<file path="src/rtl/queue_rr_sched.sv">
// Round-robin dequeue scheduler: grants one eligible queue per cycle under a
// 2-credit limit, captures the 1-cycle-latency RAM read data and presents it
// downstream through a 2-entry in-order buffer tagged with the queue id.
module queue_rr_sched #(
    parameter int unsigned Q = 4,
    parameter int unsigned W = 32
) (
    input  logic                     clk,
    input  logic                     arst_n,
    input  logic [Q-1:0]             i_empty,
    input  logic [Q-1:0]             i_mask,
    output logic [Q-1:0]             o_pop,
    input  logic [Q*W-1:0]           i_rdata,
    output logic                     o_valid,
    output logic [W-1:0]             o_data,
    output logic [$clog2(Q)-1:0]     o_qid,
    input  logic                     i_ready
);

    localparam int unsigned QID_W = $clog2(Q);

    typedef struct packed {
        logic [QID_W-1:0] qid;
        logic [W-1:0]     data;
    } entry_t;

    logic [Q-1:0]     elig;
    logic [QID_W-1:0] ptr;
    logic [QID_W-1:0] ptr_nxt;
    logic [QID_W-1:0] gnt;
    logic             gnt_vld;
    logic [QID_W-1:0] cand;
    logic [31:0]      idx;
    logic             infl;
    logic [QID_W-1:0] qid_r;
    logic [1:0]       occ;
    logic [2:0]       credit;
    logic             issue_ok;
    logic             hs;
    logic             wr;
    logic             rd_idx;
    logic             wr_idx;
    entry_t           buf_q [2];

    assign elig = ~i_empty & i_mask;
    assign hs   = o_valid & i_ready;
    assign wr   = infl;

    // Credit check: buffered + in-flight entries, minus the one leaving now
    always_comb begin
        credit   = 3'(occ) + 3'(infl) - 3'(hs);
        issue_ok = (credit < 3'd2);
    end

    // Rotating-priority scan starting at ptr; suppressed while in reset
    always_comb begin
        gnt     = '0;
        gnt_vld = 1'b0;
        idx     = '0;
        cand    = '0;
        for (int unsigned i = 0; i < Q; i++) begin
            idx = 32'(ptr) + i;
            if (idx >= Q) begin
                idx = idx - Q;
            end
            cand = QID_W'(idx);
            if (!gnt_vld && elig[cand]) begin
                gnt_vld = 1'b1;
                gnt     = cand;
            end
        end
        if (!issue_ok || !arst_n) begin
            gnt_vld = 1'b0;
        end
    end

    // One-hot pop strobe and next pointer
    always_comb begin
        o_pop   = '0;
        ptr_nxt = ptr;
        if (gnt_vld) begin
            o_pop[gnt] = 1'b1;
            ptr_nxt    = (gnt == QID_W'(Q - 1)) ? '0 : gnt + QID_W'(1);
        end
    end

    // Pointer and read-pipeline tracking
    always_ff @(posedge clk or negedge arst_n) begin
        if (!arst_n) begin
            ptr   <= '0;
            infl  <= 1'b0;
            qid_r <= '0;
        end else begin
            ptr  <= ptr_nxt;
            infl <= gnt_vld;
            if (gnt_vld) begin
                qid_r <= gnt;
            end
        end
    end

    // Output buffer: capture returned read data, retire on handshake
    always_ff @(posedge clk or negedge arst_n) begin
        if (!arst_n) begin
            buf_q[0] <= '0;
            buf_q[1] <= '0;
            rd_idx   <= 1'b0;
            wr_idx   <= 1'b0;
            occ      <= '0;
        end else begin
            if (wr) begin
                buf_q[wr_idx].data <= i_rdata[32'(qid_r)*W +: W];
                buf_q[wr_idx].qid  <= qid_r;
                wr_idx             <= ~wr_idx;
            end
            if (hs) begin
                rd_idx <= ~rd_idx;
            end
            occ <= occ + 2'(wr) - 2'(hs);
        end
    end

    // Head entry presented downstream
    always_comb begin
        o_valid = (occ != 2'd0);
        o_data  = buf_q[rd_idx].data;
        o_qid   = buf_q[rd_idx].qid;
    end

endmodule

</file>
<file path="config.mk">
export PLATFORM = ihp-sg13g2
export DESIGN_NAME = queue_rr_sched
export DESIGN_NICKNAME = d
export VERILOG_FILES = /design/src/rtl/queue_rr_sched.sv
export SDC_FILE = /design/constraint.sdc
export NUM_CORES = 1
export LEC_CHECK = 0
export BUFFER_PORTS_ARGS = -buffer_cell sg13g2_buf_2
export CAP_MARGIN = 30
export CORE_ASPECT_RATIO = 0.7
export CORE_MARGIN = 17
export CORE_UTILIZATION = 54
export DETAILED_ROUTE_END_ITERATION = 7
export PLACE_DENSITY = 0.95
export SETUP_SLACK_MARGIN = 0.15
export SKIP_LAST_GASP = 1
export SLEW_MARGIN = 0
export SYNTH_ARGS = -nofsm -noshare
export SYNTH_HDL_FRONTEND = slang
export SYNTH_SLANG_ARGS = --single-unit
</file>
<file path="constraint.sdc">
create_clock -name clk -period 1.59 [get_ports clk]
set_input_delay 0.318 -clock clk [delete_from_list [all_inputs] [get_ports clk]]
set_output_delay 0.318 -clock clk [all_outputs]
set_load 0.05 [all_outputs]
</file>
==> qor.yml, run 1 <==
layout:
  areaGrowthSynthToFinish_pct: 35.6
  multi_input_area_sq_mm: 0.00362
  diodes: 0
  register_area_sq_mm: 0.00377
  nFillCells: 474
  drive_gt1_share_pct: 42.0
  num-nets-final: 660
sta:
  final_hold_viol_count: 0
  final.min_clock_period_ns: 1.62
  rsz0062_at_grt: "true"
  setup_viol: 3
  max_freq_mhz: 617
  drv_fanout: 1
  worst_pin_slew_ns: 0.355
  finClkSkew_ns: 0.00435
  whs_ns: 0.259
  fin_crit_sh_pct: 102
  setup_ws_ns: -0.0321
  maxSlewViolCount: 0
  slew_headroom_pct: 85.8
floorplan:
  nWellTaps: 0
  ios: 178
  coreArea_sq_mm: 0.0134
  die_w_um: 176
  die_area_sq_mm: 0.0236
  die_h_um: 134
  fp-row-count: 25
  start_util_pct: 57.2
power:
  powerDensity_mw_per_mm2: 1070
  peakVddDrop_uv: 18600
  leakage_nw: 294
route:
  wl_metal2_um: 9720
  first_iter_violations: 181
  route.metal3.wl_um: 7880
  drcViolationCount: 0
  viasPerCell: 6.31
  vias: 3296
  drt_pass1_iterations: 4
  wirelength_um: 18200
  ant_nets: 0
  avgRoutedWirePerCell_um: 34.9
  wl_metal4_um: 595
place:
  gp_congestion: 0.604
  hpwl_um: 14800
  io_buffer_count: 177
  pre_cts_slack_ns: -0.00665
global_route:
  grt_overflow: 0
  grt_start_max_net_pins: 17
  grt_use_total_pct: 10.3
  grt_pass1_wl_um: 26900
  grt_pass1_vias: 3648
  antenna_found_initial: 0
outcome:
  outcome: "finished with violations"
  violations: "max-fanout violations, negative setup slack"
clock_tree:
  htreeDepth: 4
  clock_path_buffers: 2
  cts_tree: "built"
  clk_pin_slew_ns: 0.03
  numCtsBuffers: 17
  clockRootBuffer: "buf_8"
  clk_latency_ns: 0.29
  clock_sinks: 77
  cts_hold_buf: 0
worst_setup_path:
  worstPathArrival_ns: 1.30
  crit_family: "buffers and inverters"
  startpoint_type: "flop"
  r2r-end: "buf_q[31]"
  cp_slowest_stage_delay_ns: 0.19
  worst-path-buf-inv: 3
  critPathRequiredTime_ns: 1.27
  r2r_cells: 3
  crit_type: "flop to output pin"
  worstPathMaxFanout: 7
  worstSetupEndpointType: "output pin"
  r2r-start: "qid_r[0]"
  slowest_stage: "dfrbpq_2"
  cp.depth: 7
  worstPathCellList: "nor2b_2, o21ai_1, nand4_1, buf_2, buf_4, nor3_2, buf_8"
  startpoint: "infl"
  r2r_slack_ns: 0.37
  crit_end: "o_pop[2]"
logic_synthesis:
  synth_comb_area_leader: "multiplexers"
  synthMuxAreaShare_pct: 40.3
  synth_simple_gate_area_share_pct: 3.82
  yosysSeqAreaShare_pct: 49.3
  ys_seq_elements: 77
  synth_flop_cell: "dfrbpq_1"
  synth_compound_area_share_pct: 2.32
  synth-xor-area-share_pct: 0.569
  synth_cell_types: 30
  syn_inst: 293
  syn_nets: 432
  netlist_area_sq_mm: 0.00765
  yosys_warnings: 1
  syn_avg_cell_area_sq_um: 26.1
flow_run:
  maxCapViolations: 0
min_path:
  hp-class: "primary input to flop"
## power breakdown
| group | internal, mW | switching (mW) |
|---|---|---|
| clock | 1.51 | 0.599 |
| sequential | 3.93 | 0.411 |
| combinational | 2.30 | 2.32 |
## metrics by stage
stage          util (%)  TNS [ns]  std cells  instance area (sq um)  power (mW)
6_report           77.6   -0.0594        522                  10400        11.1
5_1_grt            77.6    -0.324        522                  10400        11.5
4_1_cts            77.3         0        518                  10300        11.1
3_5_place_dp       70.6  -0.00693        491                   9450        8.89
3_3_place_gp       70.6         0        491                   9450        8.74
2_1_floorplan         -         0        293                   7670        7.67
## timing repair
action	4_1_cts	5_1_grt
setup buffers	7	4
endpoints found under the setup margin	29	36
gates resized for setup	16	1
pin swaps	4	6
## cell usage in the layout (no fill, tap or decap), types with 3 or more instances in the layout
cell        n
mux4_1     32
a22oi_1     3
dfrbpq_1   76
buf_8       9
inv_1       7
nand2_1     4
mux2_1    103
nand2b_1    4
nor2b_2     3
buf_4       5
buf_16     16
or2_1       3
a21oi_1     4
buf_1      40
o21ai_1     9
buf_2     180
## final cells by class
type | count | area share (%)
Clock buffer | 17 | 7.22
Inverter | 6 | 0.385
Clock inverter | 3 | 0.157
Multi-Input combinational cell | 186 | 34.8
Timing Repair Buffer | 233 | 21.0
Sequential cell | 77 | 36.4
## tightest hold or removal path: stages
cell,delay [ns]
buf_2,0.08
nand2_1,0.05
xnor2_1,0.06
## per-layer routing
layer | vias up | global-route usage [%] | part of all wire (%)
Metal2 | 1531 | 26.1 | 53
Metal1 | 1663 | - | -
Metal3 | 99 | 15.9 | 43
Metal5 | - | 0 | 0.060
Metal4 | 3 | 0.486 | 3.3
## synth_stat cells, types with 4 or more instances
| library cell | count | area, sq um |
|---|---|---|
| buf_1 | 9 | 65.3 |
| buf_2 | 9 | 81.6 |
| nand2b_1 | 4 | 36.3 |
| dfrbpq_1 | 77 | 3770 |
| mux2_1 | 103 | 1870 |
| a21oi_1 | 4 | 36.3 |
| o21ai_1 | 9 | 81.6 |
| nand2_1 | 4 | 29.0 |
| inv_1 | 5 | 27.2 |
| mux4_1 | 32 | 1220 |
| buf_4 | 5 | 72.6 |
## logic make-up after synthesis
| logic type | Yosys count |
|---|---|
| DFF | 77 |
| xor gates and xnor gates | 3 |
| buffers and inverters | 30 |
| muxes | 135 |
| AOI/OAI and AO/OA | 18 |
| and+or+nand+nor | 30 |
## worst min-delay path by stage
| stage | from | to | slack, ns | cells past startpoint |
|---|---|---|---|---|
| after floorplan | wr_idx | wr_idx | 0.27 | 1 |
| after global placement | wr_idx | wr_idx | 0.28 | 1 |
| after detailed placement | wr_idx | wr_idx | 0.30 | 1 |
| after CTS | i_ready | rd_idx | 0.25 | 3 |
| after global routing | i_ready | rd_idx | 0.26 | 3 |
| final | i_ready | rd_idx | 0.26 | 3 |
## registers in the layout, indices dropped and copies added, names as in the netlist
signal / flops
qid_r: 2
ptr: 2
occ: 2
infl: 1
rd_idx: 1
buf_q: 68
wr_idx: 1
Note: power is estimated with default switching activity, not from simulation.
==> run 2: changes to the inputs <==
Settings changed: CORE_UTILIZATION 54 to 45, PLACE_DENSITY 0.95 to 0.86.
==> qor.yml, run 2 (synthesized netlist as in run 1, its figures left out) <==
outcome:
  outcome: "finished with violations"
  violations: "max-fanout violations"
worst_setup_path:
  r2r-start: "qid_r[0]"
  startpoint_type: "flop"
  worstPathArrival_ns: 1.24  # -0.06 ns
  r2r-end: "buf_q[31]"
  worstPathCellList: "mux2_1, a221oi_1, and2_2, and2_2, buf_8"
  cp_slowest_stage_delay_ns: 0.21  # +0.02 ns
  crit_family: "simple AND/OR/NAND/NOR gates"
  slowest_stage: "dfrbpq_2"
  critPathRequiredTime_ns: 1.27  # about the same
  cp_common_cell: "and2_2"
  worstSetupEndpointType: "output pin"
  worst-path-buf-inv: 1  # -2
  crit_type: "flop to output pin"
  r2r_slack_ns: 0.40  # +0.03 ns
  r2r_cells: 3  # unchanged
  worstPathMaxFanout: 6  # -1
floorplan:
  fp-row-count: 28  # +12%
  coreArea_sq_mm: 0.0165  # +23%
  ios: 178  # unchanged
  die_area_sq_mm: 0.0272  # +15%
  die_h_um: 143  # +7.1%
  start_util_pct: 46.5  # -11 points
  nWellTaps: 0  # unchanged
  die_w_um: 190  # +7.7%
clock_tree:
  cts_hold_buf: 0  # unchanged
  clock_sinks: 77  # unchanged
  numCtsBuffers: 17  # unchanged
  clk_latency_ns: 0.29  # about the same
  cts_tree: "built"
  htreeDepth: 4  # unchanged
  clock_path_buffers: 2  # unchanged
  clk_pin_slew_ns: 0.03  # about the same
  clockRootBuffer: "buf_8"
sta:
  worst_pin_slew_ns: 0.289  # -0.0665 ns
  drv_fanout: 1  # unchanged
  whs_ns: 0.233  # -0.0264 ns
  setup_viol: 0  # -3
  rsz0062_at_grt: "true"
  final.min_clock_period_ns: 1.56  # -0.0635 ns
  slew_headroom_pct: 88.5  # +2.7 points
  fin_crit_sh_pct: 98.0  # -4.0 points
  maxSlewViolCount: 0  # unchanged
  max_freq_mhz: 642  # +4.1%
  finClkSkew_ns: 0.00662  # +0.00227 ns
  tns_ns: 0  # +0.0594 ns
  final_hold_viol_count: 0  # unchanged
global_route:
  grt_overflow: 0  # unchanged
  grt_use_total_pct: 8.67  # -1.6 points
  grt_pass1_vias: 3690  # +1.2%
  grt_pass1_wl_um: 26500  # -1.6%
  grt_start_max_net_pins: 17  # unchanged
  antenna_found_initial: 0  # unchanged
route:
  first_iter_violations: 122  # -33%
  wirelength_um: 17600  # -3.1%
  drt_pass1_iterations: 4  # unchanged
  drcViolationCount: 0  # unchanged
  vias: 3204  # -2.8%
  ant_nets: 0  # unchanged
  avgRoutedWirePerCell_um: 33.8  # -3.1%
  viasPerCell: 6.14  # -2.8%
power:
  power.total_mw: 11.1  # +0.10%
  powerDensity_mw_per_mm2: 1070  # about the same
  leakage_nw: 480  # +63%
  peakVddDrop_uv: 10000  # -46%
min_path:
  holdPathStages: 3  # unchanged
  hp-class: "primary input to flop"
  hold_end: "rd_idx"
  min-delay-start: "i_ready"
layout:
  final_cell_mix: "178 x buf_2, 103 x mux2_1, 74 x dfrbpq_1"
  top_register: "buf_q"
  largest_register_ff_count: 68  # unchanged
  final_area_sq_mm: 0.0104  # about the same
  final_common_cell: "buf_2"
  areaGrowthSynthToFinish_pct: 35.6  # about the same
  nFillCells: 747  # +58%
  drive_gt1_share_pct: 42.7  # +0.77 points
  num-nets-final: 660  # unchanged
  diodes: 0  # unchanged
flow_run:
  maxCapViolations: 0  # unchanged
place:
  post_dp_cell_area_sq_mm: 0.00940  # -0.52%
  gp_congestion: 0.617  # +2.2%
  hpwl_um: 14300  # -3.3%
  io_buffer_count: 177  # unchanged
## run 2: worst register-to-register path, stage delays in order (launching register included)
cell and delay [ns]:
dfrbpq_1 0.35, buf_2 0.28, mux4_1 0.31, mux2_1 0.13
## run 2: report_power, final
part	total [mW]	internal [mW]	switching (mW)
registers	4.32	3.94	0.383
logic	4.64	2.33	2.31
clock network	2.12	1.51	0.614
total	11.1	7.77	3.30
## run 2: worst max-delay path by stage
stage	startpoint	to	slack, ns	cells after the start
floorplan	i_mask[2]	o_pop[1]	0.1	5
global placement	i_ready	o_pop[2]	0.07	7
detailed placement	i_empty[0]	o_pop[0]	0.008	7
CTS	ptr[1]	o_pop[1]	0.05	5
global route	infl	o_pop[1]	-0.04	8
finish	ptr[1]	o_pop[1]	0.03	5
## run 2: what timing repair did
action	in CTS	in global routing
pin swaps	5	1
endpoints found under the setup margin	27	12
setup buffers	11	1
gates resized for setup	17	10
## run 2: final cells by class
cell class                 count  area (sq um)  area share (%)
clock inverter                 3          16.3           0.157
inverter                       6          38.1           0.367
sequential                    77          3780            36.4
clock buffer                  17           749            7.22
timing repair buffer         233          2180            21.0
multi-input combinational    186          3620            34.8
## run 2: stage by stage
step / util (%) / worst slack (ns) / cells
3_5_place_dp: 57.1 / 0.00776 / 490
2_1_floorplan: - / 0.0977 / 293
6_report: 63.1 / 0.0314 / 522
4_1_cts: 62.7 / 0.0470 / 521
5_1_grt: 63.1 / -0.0404 / 522
3_3_place_gp: 57.1 / 0.0670 / 490
## run 2: routing by layer
metal	track usage (%)	vias to the layer above	wire length, um
Metal2	21.0	1491	9100
Metal4	0.205	2	321
Metal1	-	1663	-
Metal5	0	-	2
Metal3	14.4	48	8210
==> run 3: changes to the inputs <==
Clock period 1.59 ns to 1.8 ns, I/O delays scaled along.
==> qor.yml, run 3 (synthesized netlist as in run 1, its figures left out) <==
route:
  avgRoutedWirePerCell_um: 33.9  # +0.22%
  viasPerCell: 6.18  # +0.76%
  ant_nets: 0  # unchanged
  vias: 3216  # +0.37%
  first_iter_violations: 185  # +52%
  drcViolationCount: 0  # unchanged
  drt_pass1_iterations: 4  # unchanged
  wirelength_um: 17600  # -0.16%
place:
  io_buffer_count: 177  # unchanged
  dp.cells: 488  # -0.41%
  gp_congestion: 0.614  # -0.50%
  hpwl_um: 14200  # -0.90%
sta:
  final.min_clock_period_ns: 1.66
  worst_pin_slew_ns: 0.315  # +0.0257 ns
  max_freq_mhz: 602
  slew_headroom_pct: 87.5  # -1.0 points
  final_hold_viol_count: 0  # unchanged
  drv_fanout: 1  # unchanged
  tns_ns: 0  # unchanged
  setup_viol: 0  # unchanged
  maxSlewViolCount: 0  # unchanged
  finClkSkew_ns: 0.00549  # -0.00113 ns
  rsz0062_at_grt: "true"
  fin_crit_sh_pct: 92.3
clock_tree:
  clockRootBuffer: "buf_8"
  clk_pin_slew_ns: 0.03  # about the same
  clock_sinks: 77  # unchanged
  htreeDepth: 4  # unchanged
  numCtsBuffers: 17  # unchanged
  cts_tree: "built"
  clk_latency_ns: 0.29  # about the same
  clock_path_buffers: 2  # unchanged
power:
  powerDensity_mw_per_mm2: 947  # -11%
  peakVddDrop_uv: 6870  # -31%
  leakage_nw: 480  # about the same
layout:
  final_common_cell: "buf_2"
  largest_register_ff_count: 68  # unchanged
  final_cells: 520  # -0.38%
  areaGrowthSynthToFinish_pct: 34.3
  diodes: 0  # unchanged
  num-nets-final: 658  # -0.30%
  drive_gt1_share_pct: 41.5  # -1.2 points
  nFillCells: 773  # +3.5%
  top_register: "buf_q"
  final_cell_mix: "185 x buf_2, 103 x mux2_1, 75 x dfrbpq_1"
floorplan:
  die_h_um: 143  # unchanged
  nWellTaps: 0  # unchanged
  start_util_pct: 46.5  # unchanged
  die_area_sq_mm: 0.0272  # unchanged
  die_w_um: 190  # unchanged
  ios: 178  # unchanged
  fp-row-count: 28  # unchanged
  coreArea_sq_mm: 0.0165  # unchanged
global_route:
  grt_pass1_vias: 3600  # -2.4%
  grt_start_max_net_pins: 17  # unchanged
  antenna_found_initial: 0  # unchanged
  grt_use_total_pct: 8.69  # +0.015 points
  grt_overflow: 0  # unchanged
  grt_pass1_wl_um: 26200  # -1.2%
outcome:
  violations: "max-fanout violations"
  outcome: "finished with violations"
worst_setup_path:
  startpoint_type: "flop"
  worstPathMaxFanout: 4  # -2
  worstSetupEndpointType: "output pin"
  worstPathArrival_ns: 1.30  # +0.06 ns
  crit_type: "flop to output pin"
  critPathRequiredTime_ns: 1.44  # +0.17 ns
min_path:
  hp-class: "primary input to flop"
flow_run:
  maxCapViolations: 0  # unchanged
-- run 3: metrics by stage --
step                      utilization (%)  worst slack, ns  instance area (sq um)  power (mW)  hold slack (ns)
after floorplan                         -            0.224                   7670        6.77            0.266
after global placement               57.0            0.115                   9380        7.72            0.277
after detailed placement             57.0           0.0382                   9380        7.83            0.284
after CTS                            62.2            0.147                  10200        9.78            0.281
after global routing                 62.5           0.0779                  10300        10.1            0.297
final                                62.5            0.138                  10300        9.74            0.285
-- run 3: worst paths after layout --
check	to	slack [ns]	cells past startpoint	start
worst min register to register	wr_idx	0.31	1	wr_idx
min in group asynchronous	buf_q[25]	0.31	1	arst_n
worst max register to register	buf_q[43]	0.51	5	infl
worst max-delay path	o_pop[1]	0.14	8	infl
worst min-delay path	rd_idx	0.28	3	i_ready
max in group asynchronous	buf_q[17]	0.54	5	arst_n
-- run 3: metal layers --
metal / share of wire (%) / up-vias / wire [um] / track usage (%)
Metal2: 52 / 1489 / 9080 / 21.6
Metal3: 46 / 68 / 8100 / 14.0
Metal5: 0 / - / 0 / 0
Metal4: 2.4 / 0 / 428 / 0.154
Metal1: - / 1659 / - / -
-- run 3: final cells by class --
type / instances / area [sq um] / area share (%)
repair buffers: 231 / 2080 / 20.3
flip-flops and latches: 77 / 3780 / 36.7
inverters: 6 / 38.1 / 0.371
clock buffers: 17 / 749 / 7.29
multi-input cells: 186 / 3620 / 35.2
clock inverters: 3 / 16.3 / 0.159
-- run 3: critical path: stages, from the launching register on --
cell and delay [ns]:
dfrbpq_2 0.20, nor2b_2 0.09, o21ai_1 0.08, nand4_1 0.16, buf_2 0.13, inv_4 0.03, and2_2 0.11, and2_1 0.11
buf_8 0.09
-- run 3: report_power, final --
part | switching (mW) | internal, mW
sequential | 0.367 | 3.48
clock | 0.547 | 1.33
combinational | 2.03 | 1.98
total | 2.95 | 6.79
-- run 3: repair_timing --
item | CTS | global route
pin swaps | 1 | 1
hold endpoints to repair | 0 | 0
hold buffers | 0 | 0
endpoints found under the setup margin | 4 | 11
gates resized for setup | 6 | 3
setup buffers | 7 | 5
